[src/rtl/apb_uart_regs.sv]
// rtl/apb_uart_regs.sv - APB register front end for a UART: TX hold register, RX FIFO, status and divisor
// Optional feature macro: UART_APB_IRQ_EN (irq output plus STATUS.irq_en)
module apb_uart_regs #(
    parameter int DBIT     = 8,
    parameter int RX_DEPTH = 4
) (
    input  logic            clk,
    input  logic            rst,
    input  logic            psel,
    input  logic            penable,
    input  logic            pwrite,
    input  logic [3:0]      paddr,
    input  logic [31:0]     pwdata,
    output logic [31:0]     prdata,
    output logic            pready,
    output logic            pslverr,
    output logic [DBIT-1:0] din,
    output logic [10:0]     dvsr,
    output logic            tx_start,
    input  logic            tx_busy,
    input  logic            tx_done_tick,
    input  logic            rx_done_tick,
    input  logic [DBIT-1:0] dout
`ifdef UART_APB_IRQ_EN
    ,
    output logic            irq
`endif
);

    localparam int AW = $clog2(RX_DEPTH);
    localparam int CW = AW + 1;

    typedef enum logic [1:0] {IDLE, SETUP, ACCESS} apb_state_t;
    typedef enum logic [1:0] {T_IDLE, T_START, T_WAIT} tx_state_t;

    apb_state_t apb_state, apb_next;
    tx_state_t  tx_state, tx_next;

    logic            access_en;
    logic            wr_txdata, rd_rxdata, wr_status, wr_dvsr;
    logic            hold_valid;
    logic [DBIT-1:0] hold_data;
    logic            tx_launch;
    logic            tx_active;
    logic            overrun;
    logic            irq_en_bit;

    logic [DBIT-1:0] rx_mem [RX_DEPTH];
    logic [AW-1:0]   wr_ptr, rd_ptr;
    logic [CW-1:0]   rx_count;
    logic            rx_empty, rx_full;
    logic            rx_push, rx_pop, rx_overflow;
    logic [31:0]     status_word;
    logic            unused_bits;

    // ---------------- APB FSM ----------------
    always_ff @(posedge clk) begin
        if (rst) begin
            apb_state <= IDLE;
        end else begin
            apb_state <= apb_next;
        end
    end

    always_comb begin
        apb_next = apb_state;
        case (apb_state)
            IDLE: begin
                if (psel && !penable) apb_next = SETUP;
            end
            SETUP: begin
                if (psel && penable) apb_next = ACCESS;
                else if (!psel)      apb_next = IDLE;
            end
            ACCESS: begin
                if (psel && !penable) apb_next = SETUP;
                else                  apb_next = IDLE;
            end
            default: apb_next = IDLE;
        endcase
    end

    // The access phase is the cycle whose closing edge moves SETUP into ACCESS.
    always_comb begin
        access_en = !rst && (apb_state == SETUP) && psel && penable;
        pready    = psel && penable;
    end

    assign wr_txdata = access_en &&  pwrite && (paddr[3:2] == 2'd0);
    assign rd_rxdata = access_en && !pwrite && (paddr[3:2] == 2'd1);
    assign wr_status = access_en &&  pwrite && (paddr[3:2] == 2'd2);
    assign wr_dvsr   = access_en &&  pwrite && (paddr[3:2] == 2'd3);

    assign pslverr = (wr_txdata && hold_valid) || (rd_rxdata && rx_empty);

    // ---------------- TX FSM ----------------
    always_ff @(posedge clk) begin
        if (rst) begin
            tx_state <= T_IDLE;
        end else begin
            tx_state <= tx_next;
        end
    end

    always_comb begin
        tx_next = tx_state;
        case (tx_state)
            T_IDLE: begin
                if (hold_valid && !tx_busy) tx_next = T_START;
            end
            T_START: tx_next = T_WAIT;
            T_WAIT: begin
                if (tx_done_tick) tx_next = T_IDLE;
            end
            default: tx_next = T_IDLE;
        endcase
    end

    always_comb begin
        tx_start  = !rst && (tx_state == T_START);
        tx_launch = (tx_state == T_IDLE) && hold_valid && !tx_busy;
        tx_active = tx_busy || hold_valid || (tx_state != T_IDLE);
    end

    // din is loaded on the launch edge so it is valid for the whole tx_start cycle and then held.
    always_ff @(posedge clk) begin
        if (rst) begin
            hold_valid <= 1'b0;
            hold_data  <= '0;
            din        <= '0;
            dvsr       <= 11'd162;
        end else begin
            if (tx_launch) din <= hold_data;
            if (tx_state == T_START) begin
                hold_valid <= 1'b0;
            end else if (wr_txdata && !hold_valid) begin
                hold_valid <= 1'b1;
                hold_data  <= pwdata[DBIT-1:0];
            end
            if (wr_dvsr) dvsr <= pwdata[10:0];
        end
    end

    // ---------------- RX FIFO ----------------
    assign rx_empty    = (rx_count == '0);
    assign rx_full     = (rx_count == CW'(RX_DEPTH));
    assign rx_pop      = rd_rxdata && !rx_empty;
    assign rx_push     = rx_done_tick && (!rx_full || rx_pop);
    assign rx_overflow = rx_done_tick && rx_full && !rx_pop;

    always_ff @(posedge clk) begin
        if (rx_push) rx_mem[wr_ptr] <= dout;
    end

    always_ff @(posedge clk) begin
        if (rst) begin
            wr_ptr   <= '0;
            rd_ptr   <= '0;
            rx_count <= '0;
        end else begin
            if (rx_push) wr_ptr <= wr_ptr + 1'b1;
            if (rx_pop)  rd_ptr <= rd_ptr + 1'b1;
            case ({rx_push, rx_pop})
                2'b10:   rx_count <= rx_count + 1'b1;
                2'b01:   rx_count <= rx_count - 1'b1;
                default: rx_count <= rx_count;
            endcase
        end
    end

    // A drop on a full FIFO outranks a simultaneous software clear.
    always_ff @(posedge clk) begin
        if (rst) begin
            overrun <= 1'b0;
        end else if (rx_overflow) begin
            overrun <= 1'b1;
        end else if (wr_status && pwdata[3]) begin
            overrun <= 1'b0;
        end
    end

    // ---------------- optional interrupt ----------------
`ifdef UART_APB_IRQ_EN
    logic irq_en;
    logic irq_q;

    always_ff @(posedge clk) begin
        if (rst) begin
            irq_en <= 1'b0;
            irq_q  <= 1'b0;
        end else begin
            if (wr_status) irq_en <= pwdata[5];
            irq_q <= irq_en && (!rx_empty || overrun);
        end
    end

    assign irq        = irq_q && !rst;
    assign irq_en_bit = irq_en;
`else
    assign irq_en_bit = 1'b0;
`endif

    // ---------------- read mux ----------------
    assign status_word = {26'd0, irq_en_bit, hold_valid, overrun, rx_full, rx_empty, tx_active};

    always_comb begin
        prdata = '0;
        if (access_en && !pwrite) begin
            case (paddr[3:2])
                2'd1: begin
                    if (!rx_empty) prdata = 32'(rx_mem[rd_ptr]);
                end
                2'd2:    prdata = status_word;
                2'd3:    prdata = 32'(dvsr);
                default: prdata = '0;
            endcase
        end
    end

    assign unused_bits = ^{pwdata, paddr[1:0]};

endmodule

[config.mk]
export PLATFORM = ihp-sg13g2
export DESIGN_NAME = apb_uart_regs
export DESIGN_NICKNAME = d
export VERILOG_FILES = /design/src/rtl/apb_uart_regs.sv
export SDC_FILE = /design/constraint.sdc
export NUM_CORES = 1
export LEC_CHECK = 0
export ABC_CLOCK_PERIOD_IN_PS = 1450
export BUFFER_PORTS_ARGS = -buffer_cell sg13g2_buf_2
export CAP_MARGIN = 10
export CORE_UTILIZATION = 45
export CTS_CLUSTER_DIAMETER = 120
export DETAILED_ROUTE_END_ITERATION = 6
export GPL_TIMING_DRIVEN = 0
export PLACE_DENSITY = 0.73
export SYNTH_ARGS = -nofsm -noshare
export SYNTH_HDL_FRONTEND = slang
export SYNTH_SLANG_ARGS = --single-unit
[constraint.sdc]
create_clock -name clk -period 1.45 [get_ports clk]
set_clock_uncertainty 0.1 [all_clocks]
set_input_delay 0.0725 -clock clk [delete_from_list [all_inputs] [get_ports clk]]
set_output_delay 0.0725 -clock clk [all_outputs]
set_load 0.1 [all_outputs]
==> summary.txt <==
status -> finished with violations
failing checks -> fanout limit, setup timing
pre-CTS worst setup slack -> -0.226 ns
CTS Sinks -> 74
Max VDD drop -> 13.0 mV
CP cell instances -> nand2b_2, or4_2, nor2b_2, and2_1, a21o_1, buf_8
Routed wire per std cell -> 22.9 um
CP Max Fanout -> 5
Routed Antenna Nets -> 0
Die W -> 156 um
cts bufs inserted -> 17
initial core utilization -> 0.468
period utilisation layout -> 1.08
Max Freq -> 0.640 GHz
pwr/cell area -> 552 nW/um^2
Max H-tree Level -> 4
Yosys top cell area share -> 0.549
R2R depth -> 8
hold depth -> 5
vias per cell -> 5.16
worst r2r src -> apb_state[1]$_SDFFE_PP0P_
Metal4 routed WL -> 517 um
Synth area leaders -> dfrbpq_1, mux2_1, mux4_1, nand2_1, buf_1
CP Class -> reg -> out
RR Endpoint -> rx_mem[2][0]$_DFFE_PP_
Yosys reg bits -> 74
Synth Flop Type -> dfrbpq_1
Post-Syn Instances -> 340
clock slew at reported path FFs -> 0.04 ns
Rel. slew slack -> 0.900
DRC Markers -> 0
TritonRoute pass-1 iters -> 4
Root Driver -> buf_4
DRT iter0 DRCs -> 168
Tot GR Track Use -> 0.0748
critical path's slowest cell -> or4_2
grt total ovfl -> 0
maxcap violations -> 0
Min-Delay Endpoint -> overrun$_SDFFE_PP0P_
clock tree buffer depth -> 2
drt total wl -> 13400 um
Skew-Pair Late Insertion Delay -> 0.34 ns
Worst-Margin Slew -> 0.252 ns
Setup crit start kind -> register
RSZ-0062 raised after global routing -> yes
initial antenna violation count -> 0
Unique masters post-synth -> 34
fill cell count -> 657
Placer Congestion -> 0.471
wl on Metal2 -> 7600 um
fin util -> 0.667
dpl hpwl -> 9780 um
Die Y -> 156 um
die area -> 24400 sq um
largest net degree at the start of global routing -> 17
max-fanout violation count -> 1
most common cell in the netlist -> dfrbpq_1
IO Port Bufs -> 61
Site Rows -> 31
WL Metal3 -> 5270 um
Final WS setup -> -0.113 ns
vias in the first global route -> 2985
Post-Syn Area per Cell -> 19.4 sq um
nets@finish -> 634
Worst EP arrival -> 1.39 ns
Cell Area, Synth -> 6610 sq um
worst stage delay on the critical path -> 0.31 ns
Tmin final -> 1.56 ns
synth cell count leaders -> dfrbpq_1, mux2_1, nand2_1
leakage power -> 366 nW
HP Class -> in -> reg
well tap count -> 0
Setup Viol. Count Final -> 15
Yosys warnings -> 1
layout cell share with drive strength beyond 1 -> 0.206
Syn-to-layout area delta -> 42.5%
Fin. Hold Viols -> 0
R2R setup slack -> -0.02 ns
Core ar. -> 14100 sq um
n_diodes -> 0
Critical Path Sink Type -> primary output
vias -> 3021
post-synthesis sequential area ratio -> 0.549
worst hold start -> rst
boundary pin count -> 106
CTS tree -> built
CP required -> 1.28 ns
Max Slew Vio Count -> 0
leading area contributor after synthesis -> dfrbpq_1
global-route wire length before repair -> 20100 um
[critical path: cells and delay by family, from the launching register on]
family,cells,cell delay [ns]
AOI/OAI and AO/OA,1,0.09
buffers and inverters,1,0.11
DFF,1,0.18
and+or+nand+nor,4,0.68
[through the flow]
step	area, sq um	power (W)	setup TNS (ns)	hold slack, ns	std cells
floorplan	7300	0.00362	0	0.0640	433
global placement	7850	0.00372	-3.06	0.144	494
detailed placement	7930	0.00375	-5.46	0.147	505
CTS	9200	0.00521	-0.840	0.0126	567
global route	9420	0.00539	-3.11	0.0398	586
finish	9420	0.00520	-1.06	0.0368	586
[registers in the layout (all words and copies together), names as in the netlist, named ones only]
name        flops
rx_mem         32
dvsr           11
din             8
hold_data       8
rx_count        3
apb_state       2
rd_ptr          2
tx_state        2
wr_ptr          2
hold_valid      1
overrun         1
[layout by cell type, fill, tap and decap left out, types with 2 or more instances in the layout]
cell type,n
tiehi,74
dlygate4sd3_1,31
mux4_1,8
nand3b_1,2
a21o_1,6
buf_1,60
or2_1,3
nand2_1,41
nand2b_2,2
inv_1,13
buf_2,57
nand4_1,3
dfrbpq_2,5
nor4_2,2
dfrbpq_1,69
nor2_2,7
nor3_2,4
tielo,21
buf_4,4
nand2b_1,4
xnor2_1,3
nand3_1,5
nor3_1,6
or4_1,2
or3_1,2
and2_1,18
nor2_1,14
xor2_1,3
and3_1,2
a21oi_1,21
o21ai_1,4
mux2_1,42
buf_8,34
a22oi_1,5
[worst max path at each step]
stage / slack [ns] / to / cells past startpoint / startpoint
floorplan: 0.09 / prdata[5] / 6 / rx_count[1]$_SDFFE_PP0P_
global placement: -0.17 / rx_mem[0][5]$_DFFE_PP_ / 5 / apb_state[1]$_SDFFE_PP0P_
detailed placement: -0.23 / rx_mem[0][2]$_DFFE_PP_ / 5 / apb_state[1]$_SDFFE_PP0P_
CTS: -0.11 / prdata[6] / 5 / apb_state[1]$_SDFFE_PP0P_
global route: -0.22 / prdata[7] / 6 / apb_state[1]$_SDFFE_PP0P_
finish: -0.11 / prdata[5] / 6 / apb_state[1]$_SDFFE_PP0P_
[report_power, final]
group	switching, W	internal (W)
Clock	0.000555	0.000844
Combinational	0.000272	0.000289
Sequential	0.0000995	0.00313
[cells by family (layout without fill, tap and decap cells)]
kind of cell    count (synthesis)  in the layout  share of synthesized area
other cells                     2             95                    0.00220
simple gates                  124            124                      0.167
compound gates                 38             38                     0.0576
mux                            50             50                      0.161
xor+xnor                        6              6                     0.0132
flops                          74             74                      0.549
buf+inv                        46            199                     0.0497
[final cells by class]
cell class	instances	area [sq um]	share of cell area
Buffer	33	258	0.0274
Clock buffer	17	392	0.0416
Clock inverter	6	32.7	0.00347
Inverter	7	38.1	0.00405
Multi-Input combinational cell	218	2710	0.287
Sequential cell	74	3630	0.386
Tie cell	95	689	0.0732
Timing Repair Buffer	136	1670	0.177
[routing by layer]
metal   up-vias  share of wire  track usage
Metal2     1327           0.57        0.204
Metal3       79           0.39        0.106
Metal1     1613              -            -
Metal5        -         0.0010            0
Metal4        2          0.039            0
[repair_timing]
item | in CTS | in global routing
setup buffers | 11 | 22
setup endpoints to repair | 51 | 61
cloned | 0 | 0
hold buffers | 31 | 0
endpoints found under the hold margin | 63 | 0
resized for setup | 41 | 14
pin swaps | 15 | 15
Power figures use the tool's default switching activity.
